$ cat config.mk
export PLATFORM = asap7
export DESIGN_NAME = proc_ctrl_flat
export DESIGN_NICKNAME = d
export VERILOG_FILES = /design/src/rtl/proc_ctrl_if.sv /design/src/rtl/proc_ctrl.sv /design/src/flat_wrapper.sv
export SDC_FILE = /design/constraint.sdc
export NUM_CORES = 1
export LEC_CHECK = 0
export BUFFER_PORTS_ARGS = -buffer_cell BUFx2_ASAP7_75t_R
export CORE_MARGIN = 1
export CORE_UTILIZATION = 40
export CORNER = TC
export CTS_BUF_LIST = BUFx16f_ASAP7_75t_R
export DETAILED_ROUTE_END_ITERATION = 10
export PLACE_DENSITY = 0.78
export SYNTH_ARGS = -nofsm -noshare
export SYNTH_HDL_FRONTEND = slang
export SYNTH_SLANG_ARGS = --single-unit
$ cat constraint.sdc
# times in ps, capacitances in fF
create_clock -name Pclk -period 320 [get_ports Pclk]
set_input_delay 64 -clock Pclk [delete_from_list [all_inputs] [get_ports Pclk]]
set_output_delay 64 -clock Pclk [all_outputs]
set_load 1 [all_outputs]
$ cat src/rtl/proc_ctrl_if.sv
// Control-side signal bundle of the simple processor: instruction input,
// datapath enables, bus-source selects, ALU op and status.
interface proc_ctrl_if #(
    parameter int NREG = 8
);
    logic            Run;
    logic [15:0]     DIN;
    logic            Gnz;
    logic            IRin;
    logic [NREG-1:0] Rin;
    logic [NREG-1:0] Rout;
    logic            Gout;
    logic            DINout;
    logic            Ain;
    logic            Gin;
    logic [1:0]      ALUop;
    logic            Done;
    logic [1:0]      Tstep;

    // Control unit: consumes the instruction stream, drives the datapath.
    modport master (
        input  Run, DIN, Gnz,
        output IRin, Rin, Rout, Gout, DINout, Ain, Gin, ALUop, Done, Tstep
    );

    // Datapath / memory side: supplies the instruction stream, obeys controls.
    modport slave (
        output Run, DIN, Gnz,
        input  IRin, Rin, Rout, Gout, DINout, Ain, Gin, ALUop, Done, Tstep
    );
endinterface

$ cat src/rtl/proc_ctrl.sv
// Control unit for the 16-bit simple processor. Latches a 9-bit instruction
// on Run in T0, then sequences T1..T3 emitting one-hot register enables,
// bus-source selects and the ALU op. Done marks the last step.
module proc_ctrl #(
    parameter int NREG = 8
) (
    input  logic        Pclk,
    input  logic        Resetn,
    proc_ctrl_if.master bus
);

    typedef enum logic [1:0] {
        T0 = 2'd0,
        T1 = 2'd1,
        T2 = 2'd2,
        T3 = 2'd3
    } tstep_e;

    localparam logic [2:0] OP_MV   = 3'b000;
    localparam logic [2:0] OP_MVI  = 3'b001;
    localparam logic [2:0] OP_ADD  = 3'b010;
    localparam logic [2:0] OP_SUB  = 3'b011;
    localparam logic [2:0] OP_AND  = 3'b100;
    localparam logic [2:0] OP_MVNZ = 3'b101;

    tstep_e     step_q, step_d;
    logic [8:0] ir_q, ir_d;

    logic [2:0] opcode;
    logic [2:0] x_field;
    logic [2:0] y_field;

    logic            irin;
    logic [NREG-1:0] rin;
    logic [NREG-1:0] rout;
    logic            gout;
    logic            dinout;
    logic            ain;
    logic            gin;
    logic [1:0]      aluop;
    logic            done;
    logic [1:0]      tstep;

    // The upper DIN bits carry immediates for the datapath, never control.
    logic unused_din_hi;
    assign unused_din_hi = ^bus.DIN[15:9];

    assign opcode  = ir_q[8:6];
    assign x_field = ir_q[5:3];
    assign y_field = ir_q[2:0];

    function automatic logic [NREG-1:0] onehot(input logic [2:0] idx);
        logic [NREG-1:0] v;
        v      = '0;
        v[idx] = 1'b1;
        return v;
    endfunction

    // Step counter and instruction register, synchronous active-low reset.
    // NOTE: sequential state uses non-blocking assignments so every register
    // samples the pre-edge values of its neighbours.
    always_ff @(posedge Pclk) begin
        if (!Resetn) begin
            step_q <= T0;
            ir_q   <= '0;
        end else begin
            step_q <= step_d;
            ir_q   <= ir_d;
        end
    end

    // Next-step and control decode from (step, IR, Gnz); reset forces all low.
    // NOTE: every output gets a default before the case so no latch is inferred.
    always_comb begin
        step_d = step_q;
        ir_d   = ir_q;
        irin   = 1'b0;
        rin    = '0;
        rout   = '0;
        gout   = 1'b0;
        dinout = 1'b0;
        ain    = 1'b0;
        gin    = 1'b0;
        aluop  = 2'b00;
        done   = 1'b0;
        tstep  = step_q;

        unique case (step_q)
            T0: begin
                irin = bus.Run;
                if (bus.Run) begin
                    ir_d   = bus.DIN[8:0];
                    step_d = T1;
                end
            end
            T1: begin
                unique case (opcode)
                    OP_MV: begin
                        rout = onehot(y_field);
                        rin  = onehot(x_field);
                        done = 1'b1;
                    end
                    OP_MVI: begin
                        dinout = 1'b1;
                        rin    = onehot(x_field);
                        done   = 1'b1;
                    end
                    OP_ADD, OP_SUB, OP_AND: begin
                        rout = onehot(x_field);
                        ain  = 1'b1;
                    end
                    OP_MVNZ: begin
                        if (bus.Gnz) begin
                            rout = onehot(y_field);
                            rin  = onehot(x_field);
                        end
                        done = 1'b1;
                    end
                    default: begin
                        done = 1'b1;
                    end
                endcase
                step_d = done ? T0 : T2;
            end
            T2: begin
                rout = onehot(y_field);
                gin  = 1'b1;
                unique case (opcode)
                    OP_SUB:  aluop = 2'b01;
                    OP_AND:  aluop = 2'b10;
                    default: aluop = 2'b00;
                endcase
                step_d = T3;
            end
            T3: begin
                gout   = 1'b1;
                rin    = onehot(x_field);
                done   = 1'b1;
                step_d = T0;
            end
            default: step_d = T0;
        endcase

        // Outputs stay quiet for the whole reset cycle, aborting any instruction.
        if (!Resetn) begin
            irin   = 1'b0;
            rin    = '0;
            rout   = '0;
            gout   = 1'b0;
            dinout = 1'b0;
            ain    = 1'b0;
            gin    = 1'b0;
            aluop  = 2'b00;
            done   = 1'b0;
            tstep  = T0;
        end
    end

    assign bus.IRin   = irin;
    assign bus.Rin    = rin;
    assign bus.Rout   = rout;
    assign bus.Gout   = gout;
    assign bus.DINout = dinout;
    assign bus.Ain    = ain;
    assign bus.Gin    = gin;
    assign bus.ALUop  = aluop;
    assign bus.Done   = done;
    assign bus.Tstep  = tstep;

endmodule
$ cat src/flat_wrapper.sv
// flat-port wrapper written by rule: the top's interface ports become plain ports
module proc_ctrl_flat 
#(
    parameter int NREG = 8
)
  (Pclk, Resetn, bus_Run, bus_DIN, bus_Gnz, bus_IRin, bus_Rin, bus_Rout, bus_Gout, bus_DINout, bus_Ain, bus_Gin, bus_ALUop, bus_Done, bus_Tstep);
  proc_ctrl_if #(.NREG(NREG)) bus_i ();
  input  logic Pclk;
  input  logic Resetn;
  input wire logic [$bits(bus_i.Run)-1:0] bus_Run;
  input wire logic [$bits(bus_i.DIN)-1:0] bus_DIN;
  input wire logic [$bits(bus_i.Gnz)-1:0] bus_Gnz;
  output wire logic [$bits(bus_i.IRin)-1:0] bus_IRin;
  output wire logic [$bits(bus_i.Rin)-1:0] bus_Rin;
  output wire logic [$bits(bus_i.Rout)-1:0] bus_Rout;
  output wire logic [$bits(bus_i.Gout)-1:0] bus_Gout;
  output wire logic [$bits(bus_i.DINout)-1:0] bus_DINout;
  output wire logic [$bits(bus_i.Ain)-1:0] bus_Ain;
  output wire logic [$bits(bus_i.Gin)-1:0] bus_Gin;
  output wire logic [$bits(bus_i.ALUop)-1:0] bus_ALUop;
  output wire logic [$bits(bus_i.Done)-1:0] bus_Done;
  output wire logic [$bits(bus_i.Tstep)-1:0] bus_Tstep;
  assign bus_i.Run = bus_Run;
  assign bus_i.DIN = bus_DIN;
  assign bus_i.Gnz = bus_Gnz;
  assign bus_IRin = bus_i.IRin;
  assign bus_Rin = bus_i.Rin;
  assign bus_Rout = bus_i.Rout;
  assign bus_Gout = bus_i.Gout;
  assign bus_DINout = bus_i.DINout;
  assign bus_Ain = bus_i.Ain;
  assign bus_Gin = bus_i.Gin;
  assign bus_ALUop = bus_i.ALUop;
  assign bus_Done = bus_i.Done;
  assign bus_Tstep = bus_i.Tstep;
  proc_ctrl #(.NREG(NREG)) u_core (.Pclk(Pclk), .Resetn(Resetn), .bus(bus_i));
endmodule
==> After elaboration in Yosys (flattened, before gate mapping) <==
Cells that the tools add are included.
Widths: inputs -> output; s select.
{ "op_classes": {"n_mux": 35, "n_eq_ne": 9, "n_reduce_logical": 7, "order_cmp": 4} }
{ "op_table": {"columns": ["cell", "count"], "rows": [
  ["$pmux 8 s2", 3],
  ["$mux 8", 4],
  ["$pmux 8 s3", 1],
  ["$mux 1", 17],
  ["$mux 2", 5],
  ["$lt 3x4->1 const B", 2],
  ["$pmux 2 s4", 1],
  ["$demux 1 s3", 2],
  ["$eq 3x2->1 const B", 2],
  ["$eq 3x3->1 const B", 2],
  ["$ge 3x1->1 const B", 2],
  ["$eq 2x2->1 const B", 2],
  ["$pmux 2 s2", 1],
  ["$eq 3x1->1 const B", 1],
  ["$logic_not 3->1", 1],
  ["$reduce_or 3->1", 1],
  ["$eq 2x1->1 const B", 1],
  ["$logic_and 1x1->1", 2],
  ["$logic_not 2->1", 1],
  ["$ne 2x2->1 const B", 1],
  ["$pmux 1 s2", 1],
  ["$reduce_and 2->1", 1],
  ["$reduce_or 2->1", 1]
]} }
{ "totals": {"elab_cells": 57, "inputBits": 20, "output_inout_bits": 26, "ff_bits": 11} }

==> Depth between registers and ports, before layout <==
Gate-level depths: netlist of the first run.
{ "logic_depth": {"word_depth": 8, "ltp_mapped": 6} }

==> Worst setup path before layout of the first run <==
OpenSTA, ideal clock, no wires.
{ "synth_path": {"kind": "register -> output", "start": "reg u_core.ir_q[7]", "end": "out bus_Rout[6]", "arrival_time_ps": 239.0, "path_slack_ps": 17.0, "required_ps": 256.0, "path_stages_with_launch": 6, "cell_sequence": "DFFHQNx1 INVx1 OR3x1 OA211x2 AO32x1 AO33x2"} }
{ "synth_between": {"elab_chain_cells": 5} }
{ "synth_lines": {"columns": ["element", "line_no", "source"], "rows": [
  ["start, declared", "proc_ctrl.sv:27", "logic [8:0] ir_q, ir_d;"],
  ["start signal, assigned", "proc_ctrl.sv:68", "ir_q <= ir_d;"],
  ["$eq 3x2->1 / $eq 3x3->1 (equally long branches)", "proc_ctrl.sv:97", "unique case (opcode)"],
  ["$reduce_or 3->1", "proc_ctrl.sv:97", null],
  ["$pmux 8 s3 *", "proc_ctrl.sv:97", null],
  ["$pmux 8 s2 *", "proc_ctrl.sv:88", "unique case (step_q)"],
  ["$mux 8 *", "proc_ctrl.sv:145", "if (!Resetn) begin"],
  ["end, declared", "flat_wrapper.sv:15", "output wire logic [$bits(bus_i.Rout)-1:0] bus_Rout;"]
]} }
Mark *: on every way between the ends. The rest lies on a longest branch, timed or not.

==> Final worst setup path of the first run <==
{ "layout_path": {"start": "reg u_core.ir_q[8]", "end": "out bus_Rout[6]"} }
The elaborated chain is that of the path after synthesis.

==> flow_metrics.py, run 1 <==
metrics = {
    "setup_path": {
        "crit_end": "bus_Rout[6]",
        "crit_type": "reg2out",
        "reg2reg_from": "u_core.step_q[1]$_SDFFE_PN0P_",
        "rr_endpoint": "u_core.ir_q[5]$_SDFFE_PN0P_",
        "rrSetupSlack_ps": 78,
        "cp-startpoint": "u_core.ir_q[8]$_SDFFE_PN0P_",
        "crit_path_end_kind": "output port",
        "critical_path_arrival_ps": 286,
        "path_max_fanout": 4,
        "cp_data_required_time_ps": 256,
        "worstSetupStartpointType": "flop",
        "reg2reg_depth": 4,
    },
    "logic_synthesis": {
        "synth_fa_ha_area_share_pct": 0,
        "avgSynthCellArea_um2": 0.110,
        "synth-compound-area-share_pct": 26.3,
        "synth.distinct_cells": 19,
        "synth_xor_area_share_pct": 0,
        "syn_area_um2": 12.2,
        "synthSimpleGateAreaFrac_pct": 38.3,
        "synth_seq_cells": 11,
        "yosysSeqAreaShare_pct": 26.2,
        "yosys_warnings": 1,
        "syn-num-nets": 131,
        "synth_comb_area_leader": "simple AND/OR/NAND/NOR gates",
        "netlist_instances": 111,
    },
    "power_and_ir_drop": {
        "ir_drop_v": 0.00510,
        "p_leak_uw": 0.0214,
        "power.density_nw_per_um2": 9410,
    },
    "outcome": {
        "violations": "negative setup slack",
        "status": "complete, but fails checks",
    },
    "place": {
        "dpl.cell_count": 189,
        "placed_area_um2": 16.2,
        "hpwlAfterDp_um": 234,
        "gp_congestion": 0.485,
        "portBuffers": 38,
        "dpl_worst_slack_ps": 0.681,
    },
    "timing": {
        "slew_headroom_pct": 54.9,
        "worst_pin_slew_ps": 144,
        "setup_slack_ps": -29.8,
        "holdWs_ps": 63.1,
        "maxSlewViolCount": 0,
        "skew_ps": 0.984,
        "finalSetupViolCount": 14,
        "fin_crit_ps": 350,
        "hold_viol_final": 0,
        "rsz0062_at_grt": "true",
        "max_freq_mhz": 2860,
        "period_share_pct": 109,
    },
    "global_route": {
        "grt_start_max_net_pins": 19,
        "grt_usage_pct": 6.68,
        "gr-total-overflow": 0,
        "grt_pass1_wl_um": 506,
        "grt_pass1_vias": 1178,
    },
    "layout": {
        "fin_cells": 202,
        "layout.nets": 183,
        "layout_common_cells": "BUFx3 (25), BUFx2 (23), AND3x1 (14), OA211x2 (11), DFFHQNx1 (11)",
        "diodes": 0,
        "postLayoutCellArea_um2": 19.2,
        "multiInputGateArea_um2": 8.63,
        "drive_gt1_share_pct": 58.0,
        "layout_commonest_cell": "BUFx3",
        "area_growth_syn_to_layout_pct": 56.6,
        "n_fill_cell": 155,
        "register_area_um2": 3.21,
    },
    "cts": {
        "root_buffer": "BUFx16f",
        "cts_buffers": 3,
        "cts_tree": "done",
        "htree_levels": 1,
        "clock_latency_ps": 34,
        "clock-sinks": 11,
        "clock_path_buffers": 2,
        "clkSlewWorstSetupHoldPaths_ps": 8,
    },
    "detailed_routing": {
        "ant_nets": 0,
        "routed-wl-m3_um": 159,
        "drcViolationCount": 0,
        "drt-total-wl_um": 315,
        "vias_per_cell": 6.35,
        "drt_first_pass_iters": 2,
        "wl_m4_um": 32,
        "drt_iter0_drc": 33,
        "routedLengthm2_um": 105,
        "wl_per_cell_um": 1.56,
        "routed.top_layer": "M5",
        "via_count": 1283,
    },
    "floorplanning": {
        "die_x_um": 7.53,
        "start_util_pct": 41.6,
        "die_y_um": 7.53,
        "die_area_um2": 56.7,
        "coreArea_um2": 29.5,
        "rows": 20,
        "io_pins": 46,
    },
    "min_path": {
        "min_path_type": "in2reg",
    },
    "flow_run": {
        "cap_violations": 0,
    },
}
[layout make-up]
type	instances	share of cell area, %
multi-input combinational	82	45.0
timing repair buffer	53	24.0
sequential	11	16.7
tap	40	6.08
clock buffer	3	5.02
inverter	12	2.97
clock inverter	1	0.228
[critical path: stages, from the launching register on]
cell      delay [ps]
DFFHQNx1          63
BUFx3             30
NOR2x1            11
AO21x1            29
AND2x2            24
AO32x1            33
AO33x2            41
BUFx3             19
[routing by layer]
metal | vias to the layer above | global-route usage, %
M1 | 506 | -
M2 | 635 | 13.9
M3 | 113 | 14.1
M4 | 29 | 1.65
M5 | 0 | 2.86
M6 | 0 | 0
M7 | - | 0
[flip-flops by register name, summed over array words and instances (netlist names)]
signal         flops
u_core.ir_q        9
u_core.step_q      2
[synthesized netlist by cell type (all sizes together)]
master  number  area (um2)
OA211       11        1.28
DFFHQN      11        3.21
INV         12       0.539
OR3          3       0.262
AND2        14        1.22
BUF          7       0.583
AO21         8       0.700
AOI21        1       0.117
AND3        17        1.49
AO22         3       0.394
NAND2        9       0.787
AO33         1       0.146
AND5         1       0.117
NOR2         3       0.262
AND4         5       0.554
AO32         5       0.583
[logic make-up after synthesis]
kind of cell,Yosys count
AND/OR/NAND/NOR,52
AO/OA/AOI/OAI,29
flip-flops,11
buffers and inverters,19
[power breakdown]
| group | leakage, uW | total, uW | internal [uW] | switching [uW] |
|---|---|---|---|---|
| logic | 0.0173 | 44.8 | 24.1 | 20.7 |
| registers | 0.00249 | 51.8 | 45.9 | 5.88 |
| clock network | 0.00156 | 83.8 | 65.2 | 18.6 |
[how the worst min path moves through the flow]
stage | from | to | cells after the start
6_report | bus_DIN[7] | u_core.ir_q[7]$_SDFFE_PN0P_ | 2
5_1_grt | bus_DIN[7] | u_core.ir_q[7]$_SDFFE_PN0P_ | 2
4_1_cts | bus_DIN[7] | u_core.ir_q[7]$_SDFFE_PN0P_ | 2
3_5_place_dp | u_core.step_q[0]$_SDFFE_PN0P_ | u_core.step_q[0]$_SDFFE_PN0P_ | 2
3_3_place_gp | u_core.step_q[0]$_SDFFE_PN0P_ | u_core.step_q[0]$_SDFFE_PN0P_ | 2
2_1_floorplan | u_core.step_q[0]$_SDFFE_PN0P_ | u_core.step_q[0]$_SDFFE_PN0P_ | 1
[per-stage QoR]
stage	total power, uW	utilization (%)	TNS (ps)
CTS	175	60.3	-72.9
floorplan	80.3	-	0
global route	185	65.1	-257
finish	180	65.1	-155
global placement	88.2	55.0	0
detailed placement	88.8	55.0	0
[timing repair]
item,in CTS,in global routing
setup endpoints to repair,16,17
setup buffers,4,4
resized for setup,14,21
hold buffers,0,0
pin swaps,5,5
gates cloned,0,1
Note: power is estimated with default switching activity, not from simulation.
==> run 2: changes to the inputs <==
--- a/config.mk
+++ b/config.mk
@@ -6,6 +6,7 @@
 export NUM_CORES = 1
 export LEC_CHECK = 0
 export BUFFER_PORTS_ARGS = -buffer_cell BUFx2_ASAP7_75t_R
+export CORE_ASPECT_RATIO = 0.8
 export CORE_MARGIN = 1
 export CORE_UTILIZATION = 40
 export CORNER = TC
==> run 2 against run 1 <==
Net effect: the run still ends with negative setup slack unresolved; critical path depth shrank 1; die area grew 0.24%; sequential power is essentially flat; flip-flop and latch count is the same; utilization grew 0.30 points; hold slack lost 0.059 ps; via count grew 3.3%; fmax grew 1.5%; final area grew 2.1%; clock power is essentially flat; power grew 2.1%.
==> flow_metrics.py, run 2 (synthesized netlist as in run 1, its figures left out) <==
metrics = {
    "setup_path": {
        "crit_type": "reg2out",
        "crit_path_end_kind": "output port",
        "crit_buf_inv": 2,
        "worstSetupStartpointType": "flop",
        "path_max_fanout": 4,
        "critical_path_arrival_ps": 281,
        "cp_data_required_time_ps": 256,
        "cp_cell_sequence": "INVx1, OR3x1, OA211x2, AO32x1, AO33x2, BUFx3",
        "critPathMaxStageDelay_ps": 58,
        "cp_slowest_cell": "DFFHQNx1",
        "cp_top_family": "compound AO/OA/AOI/OAI gates",
    },
    "cts": {
        "clock_latency_ps": 34,
        "root_buffer": "BUFx16f",
        "clkSlewWorstSetupHoldPaths_ps": 8,
        "htree_levels": 1,
        "clock-sinks": 11,
        "clock_path_buffers": 2,
        "cts_buffers": 3,
        "cts_tree": "done",
    },
    "timing": {
        "fin_crit_ps": 345,
        "slew_headroom_pct": 54.5,
        "skew_ps": 0.834,
        "rsz0062_at_grt": "true",
        "maxSlewViolCount": 0,
        "finalSetupViolCount": 17,
        "setup_slack_ps": -24.6,
        "period_share_pct": 108,
        "hold_viol_final": 0,
        "max_freq_mhz": 2900,
        "worst_pin_slew_ps": 146,
    },
    "layout": {
        "top_register": "u_core.ir_q",
        "drive_gt1_share_pct": 59.3,
        "area_growth_syn_to_layout_pct": 59.8,
        "layout.nets": 188,
        "largest_reg_flops": 9,
        "layout_common_cells": "BUFx3 (31), BUFx2 (22), AND3x1 (15), OA211x2 (11), DFFHQNx1 (11)",
        "n_fill_cell": 164,
        "layout_commonest_cell": "BUFx3",
        "top_regs": "u_core.ir_q (9), u_core.step_q (2)",
        "postLayoutCoreUtil_pct": 65.4,
        "diodes": 0,
    },
    "power_and_ir_drop": {
        "p_leak_uw": 0.0224,
        "power_frac_comb_pct": 26.1,
        "seqPwrFrac_pct": 28.3,
        "swShare_pct": 25.2,
        "intPower_uw": 138,
        "power.density_nw_per_um2": 9410,
        "pwr-share-clk_pct": 45.6,
        "power.switching_uw": 46.3,
        "ir_drop_v": 0.00255,
    },
    "floorplanning": {
        "start_util_pct": 40.9,
        "io_pins": 46,
        "rows": 18,
        "coreArea_um2": 29.9,
        "die_area_um2": 56.9,
        "die_x_um": 8.19,
        "die_y_um": 6.95,
    },
    "place": {
        "dpl_worst_slack_ps": 7.65,
        "portBuffers": 38,
        "hpwlAfterDp_um": 242,
        "gp_congestion": 0.499,
    },
    "detailed_routing": {
        "drt-total-wl_um": 339,
        "ant_nets": 0,
        "wl_m4_um": 43,
        "routed-wl-m3_um": 166,
        "routedLengthm2_um": 116,
        "drcViolationCount": 0,
        "wl_per_cell_um": 1.67,
        "drt_first_pass_iters": 4,
        "vias_per_cell": 6.53,
        "drt_iter0_drc": 8,
        "via_count": 1325,
    },
    "global_route": {
        "gr-total-overflow": 0,
        "grt_usage_pct": 6.96,
        "grt_pass1_wl_um": 522,
        "grt_start_max_net_pins": 19,
        "grt_pass1_vias": 1223,
    },
    "min_path": {
        "min_path_type": "in2reg",
    },
    "outcome": {
        "status": "complete, but fails checks",
        "violations": "negative setup slack",
    },
    "flow_run": {
        "cap_violations": 0,
    },
}
## run 2: cell count changes in the layout (fill, tap and decap cells not counted), sizes merged
cell  previous run  this run
AO21             9         8
BUF             56        62
## run 2: metrics by stage
| stage | power (uW) | hold WS (ps) | setup TNS (ps) | instance area (um2) | instances |
|---|---|---|---|---|---|
| 6_report | 184 | 63.0 | -157 | 19.6 | 203 |
| 5_1_grt | 189 | 62.3 | -231 | 19.6 | 203 |
| 4_1_cts | 178 | 62.9 | -62.9 | 18.1 | 196 |
| 3_5_place_dp | 89.6 | 93.9 | 0 | 16.2 | 186 |
| 3_3_place_gp | 88.8 | 92.0 | 0 | 16.2 | 186 |
| 2_1_floorplan | 80.3 | 81.9 | 0 | 12.2 | 111 |
## run 2: what timing repair did
| item | CTS | global route |
|---|---|---|
| pin swaps | 7 | 4 |
| resized for setup | 17 | 19 |
| hold buffers | 0 | 0 |
| setup buffers | 6 | 7 |
| setup endpoints to repair | 10 | 16 |
## run 2: power groups by stage
stage / clock network, uW / logic [uW] / registers [uW]
after CTS: 84.7 / 41.1 / 51.8
after detailed placement: 0 / 37.0 / 52.5
final: 84.0 / 48.0 / 52.1
after floorplan: 0 / 29.8 / 50.5
after global placement: 0 / 36.5 / 52.4
after global routing: 86.6 / 49.8 / 52.4
## run 2: layer usage
layer	global-route usage, %	vias to the layer above	part of all wire [%]
M2	15.4	680	34
M4	2.77	23	13
M7	0	-	0
M1	-	514	-
M6	0	0	0
M3	13.6	108	49
M5	2.43	0	3.2
## run 2: layout make-up
cell class / count / area [um2] / area share [%]
multi-input cells: 81 / 8.53 / 43.6
repair buffers: 59 / 5.19 / 26.5
flip-flops and latches: 11 / 3.21 / 16.4
well taps: 36 / 1.05 / 5.37
clock buffers: 3 / 0.962 / 4.92
inverters: 12 / 0.583 / 2.98
clock inverters: 1 / 0.0437 / 0.224
## run 2: worst reg2reg max path: stages, from the launching register on
cell	delay [ps]
DFFHQNx1	66
INVx2	21
OR3x1	83
NAND2x1	28
OA211x2	30
## run 2: path summary, 6_finish.rpt
path | from | end | slack, ps | depth (start not counted)
setup reg to reg | u_core.step_q[1]$_SDFFE_PN0P_ | u_core.ir_q[5]$_SDFFE_PN0P_ | 77 | 4
setup / recovery | u_core.ir_q[7]$_SDFFE_PN0P_ | bus_Rout[6] | -25 | 6
hold reg to reg | u_core.ir_q[2]$_SDFFE_PN0P_ | u_core.ir_q[2]$_SDFFE_PN0P_ | 94 | 2
hold / removal | bus_DIN[7] | u_core.ir_q[7]$_SDFFE_PN0P_ | 63 | 2
==> run 3: changes to the inputs <==
--- a/config.mk
+++ b/config.mk
@@ -8,11 +8,11 @@
 export BUFFER_PORTS_ARGS = -buffer_cell BUFx2_ASAP7_75t_R
 export CORE_ASPECT_RATIO = 0.8
 export CORE_MARGIN = 1
-export CORE_UTILIZATION = 40
+export CORE_UTILIZATION = 47
 export CORNER = TC
 export CTS_BUF_LIST = BUFx16f_ASAP7_75t_R
 export DETAILED_ROUTE_END_ITERATION = 10
-export PLACE_DENSITY = 0.78
+export PLACE_DENSITY = 0.88
 export SYNTH_ARGS = -nofsm -noshare
 export SYNTH_HDL_FRONTEND = slang
 export SYNTH_SLANG_ARGS = --single-unit
==> run 3 against run 2 <==
Net effect: the run still ends with negative setup slack unresolved; sequential share of layout area is 0.35 points higher; largest power group unchanged; sequential power hardly changed; power is 1.5% lower; count of clock-buffer cells in the layout stayed put; clock skew hardly changed; flip-flop and latch count stayed put; hold slack hardly changed; non-clock buffer count is 2 lower.
==> flow_metrics.py, run 3 (synthesized netlist as in run 1, its figures left out) <==
metrics = {
    "timing": {
        "slew_headroom_pct": 53.8,
        "setup_tns_ps": -144,
        "period_share_pct": 109,
        "skew_ps": 0.807,
        "finalSetupViolCount": 15,
        "fin_crit_ps": 349,
        "maxSlewViolCount": 0,
        "setup_slack_ps": -29.1,
        "worst_pin_slew_ps": 148,
        "hold_viol_final": 0,
        "max_freq_mhz": 2860,
        "rsz0062_at_grt": "true",
    },
    "place": {
        "gp_congestion": 0.504,
        "portBuffers": 38,
        "hpwlAfterDp_um": 239,
        "dpl.cell_count": 182,
        "placed_area_um2": 16.1,
    },
    "setup_path": {
        "path_max_fanout": 4,
        "crit_type": "reg2out",
        "reg2reg_depth": 4,
        "crit_path_end_kind": "output port",
        "critical_path_arrival_ps": 285,
        "worstSetupStartpointType": "flop",
        "cp_data_required_time_ps": 256,
    },
    "layout": {
        "layout_common_cells": "BUFx3 (29), BUFx2 (22), AND3x1 (15), OA211x2 (11), DFFHQNx1 (11)",
        "layout_commonest_cell": "BUFx3",
        "n_fill_cell": 124,
        "layout.nets": 186,
        "area_growth_syn_to_layout_pct": 56.4,
        "top_register": "u_core.ir_q",
        "top_regs": "u_core.ir_q (9), u_core.step_q (2)",
        "multiInputGateArea_um2": 8.41,
        "diodes": 0,
        "fin_cells": 197,
        "drive_gt1_share_pct": 58.8,
        "postLayoutCoreUtil_pct": 78.2,
        "largest_reg_flops": 9,
        "postLayoutCellArea_um2": 19.2,
        "register_area_um2": 3.21,
    },
    "power_and_ir_drop": {
        "p_leak_uw": 0.0220,
        "intPower_uw": 136,
        "seqPwrFrac_pct": 28.6,
        "ir_drop_v": 0.00416,
        "power.switching_uw": 45.5,
        "swShare_pct": 25.1,
        "power.density_nw_per_um2": 9470,
        "power_frac_comb_pct": 25.3,
        "pwr-share-clk_pct": 46.1,
    },
    "floorplanning": {
        "die_area_um2": 50.6,
        "die_y_um": 6.57,
        "die_x_um": 7.71,
        "start_util_pct": 50.0,
        "coreArea_um2": 24.5,
        "rows": 16,
        "io_pins": 46,
    },
    "detailed_routing": {
        "vias_per_cell": 6.74,
        "drcViolationCount": 0,
        "drt_iter0_drc": 25,
        "drt_first_pass_iters": 2,
        "via_count": 1327,
        "drt-total-wl_um": 338,
        "ant_nets": 0,
        "wl_per_cell_um": 1.72,
    },
    "outcome": {
        "violations": "negative setup slack",
        "status": "complete, but fails checks",
    },
    "flow_run": {
        "cap_violations": 0,
    },
    "global_route": {
        "grt_pass1_vias": 1265,
        "gr-total-overflow": 0,
        "grt_start_max_net_pins": 19,
        "grt_pass1_wl_um": 535,
        "grt_usage_pct": 8.02,
    },
    "cts": {
        "root_buffer": "BUFx16f",
        "clock_latency_ps": 34,
        "cts_buffers": 3,
        "clock-sinks": 11,
        "cts_tree": "done",
        "htree_levels": 1,
        "clock_path_buffers": 2,
        "clkSlewWorstSetupHoldPaths_ps": 8,
    },
    "min_path": {
        "min_path_cells": 2,
        "min_path_type": "in2reg",
    },
}
==> run 3: routing by layer <==
metal  wire length, um  global-route usage, %  up-vias
M7                   0                      0        -
M6                   0                      0        0
M5                  15                   3.09        0
M4                  41                   3.05       19
M3                 164                   16.4      109
M2                 116                   16.5      689
M1                   -                      -      510
==> run 3: area by class of cell <==
type                    instances  share of cell area, %
clock inverters                 1                  0.228
repair buffers                 57                   26.2
clock buffers                   3                   5.02
well taps                      32                   4.87
multi-input cells              81                   43.9
inverters                      12                   3.04
flip-flops and latches         11                   16.7
==> run 3: power groups by stage <==
stage | Combinational, uW | Clock, uW | Sequential [uW]
6_report | 45.8 | 83.7 | 52.0
3_3_place_gp | 36.3 | 0 | 52.4
5_1_grt | 47.5 | 86.1 | 52.3
2_1_floorplan | 29.8 | 0 | 50.5
3_5_place_dp | 37.2 | 0 | 52.6
4_1_cts | 43.2 | 84.2 | 51.7
==> run 3: path summary, 6_finish.rpt <==
check	start	endpoint	slack, ps
hold reg to reg	u_core.ir_q[2]$_SDFFE_PN0P_	u_core.ir_q[2]$_SDFFE_PN0P_	96
setup / recovery	u_core.ir_q[8]$_SDFFE_PN0P_	bus_Rout[6]	-29
hold / removal	bus_DIN[4]	u_core.ir_q[4]$_SDFFE_PN0P_	63
setup reg to reg	u_core.step_q[1]$_SDFFE_PN0P_	u_core.ir_q[8]$_SDFFE_PN0P_	73
==> run 3: per-stage QoR <==
stage          hold slack [ps]  power [uW]  worst slack, ps
6_report                  63.1         181            -29.1
3_3_place_gp              92.5        88.8             1.74
2_1_floorplan             81.9        80.3             17.0
3_5_place_dp              94.6        89.8            0.896
5_1_grt                   62.6         186            -33.1
4_1_cts                   62.9         179            -22.1
==> run 3: worst max-delay path: stages (launching register included) <==
cell      delay (ps)
DFFHQNx1          64
INVx2             14
OR3x1             32
OA211x2           43
AO32x1            35
AO33x2            42
BUFx3             20
==> run 3: repair_timing <==
action | in CTS | in global routing
hold buffers | 0 | 0
resized for setup | 16 | 18
setup buffers | 10 | 1
gates cloned | 0 | 0
setup endpoints to repair | 9 | 17
pin swaps | 12 | 9
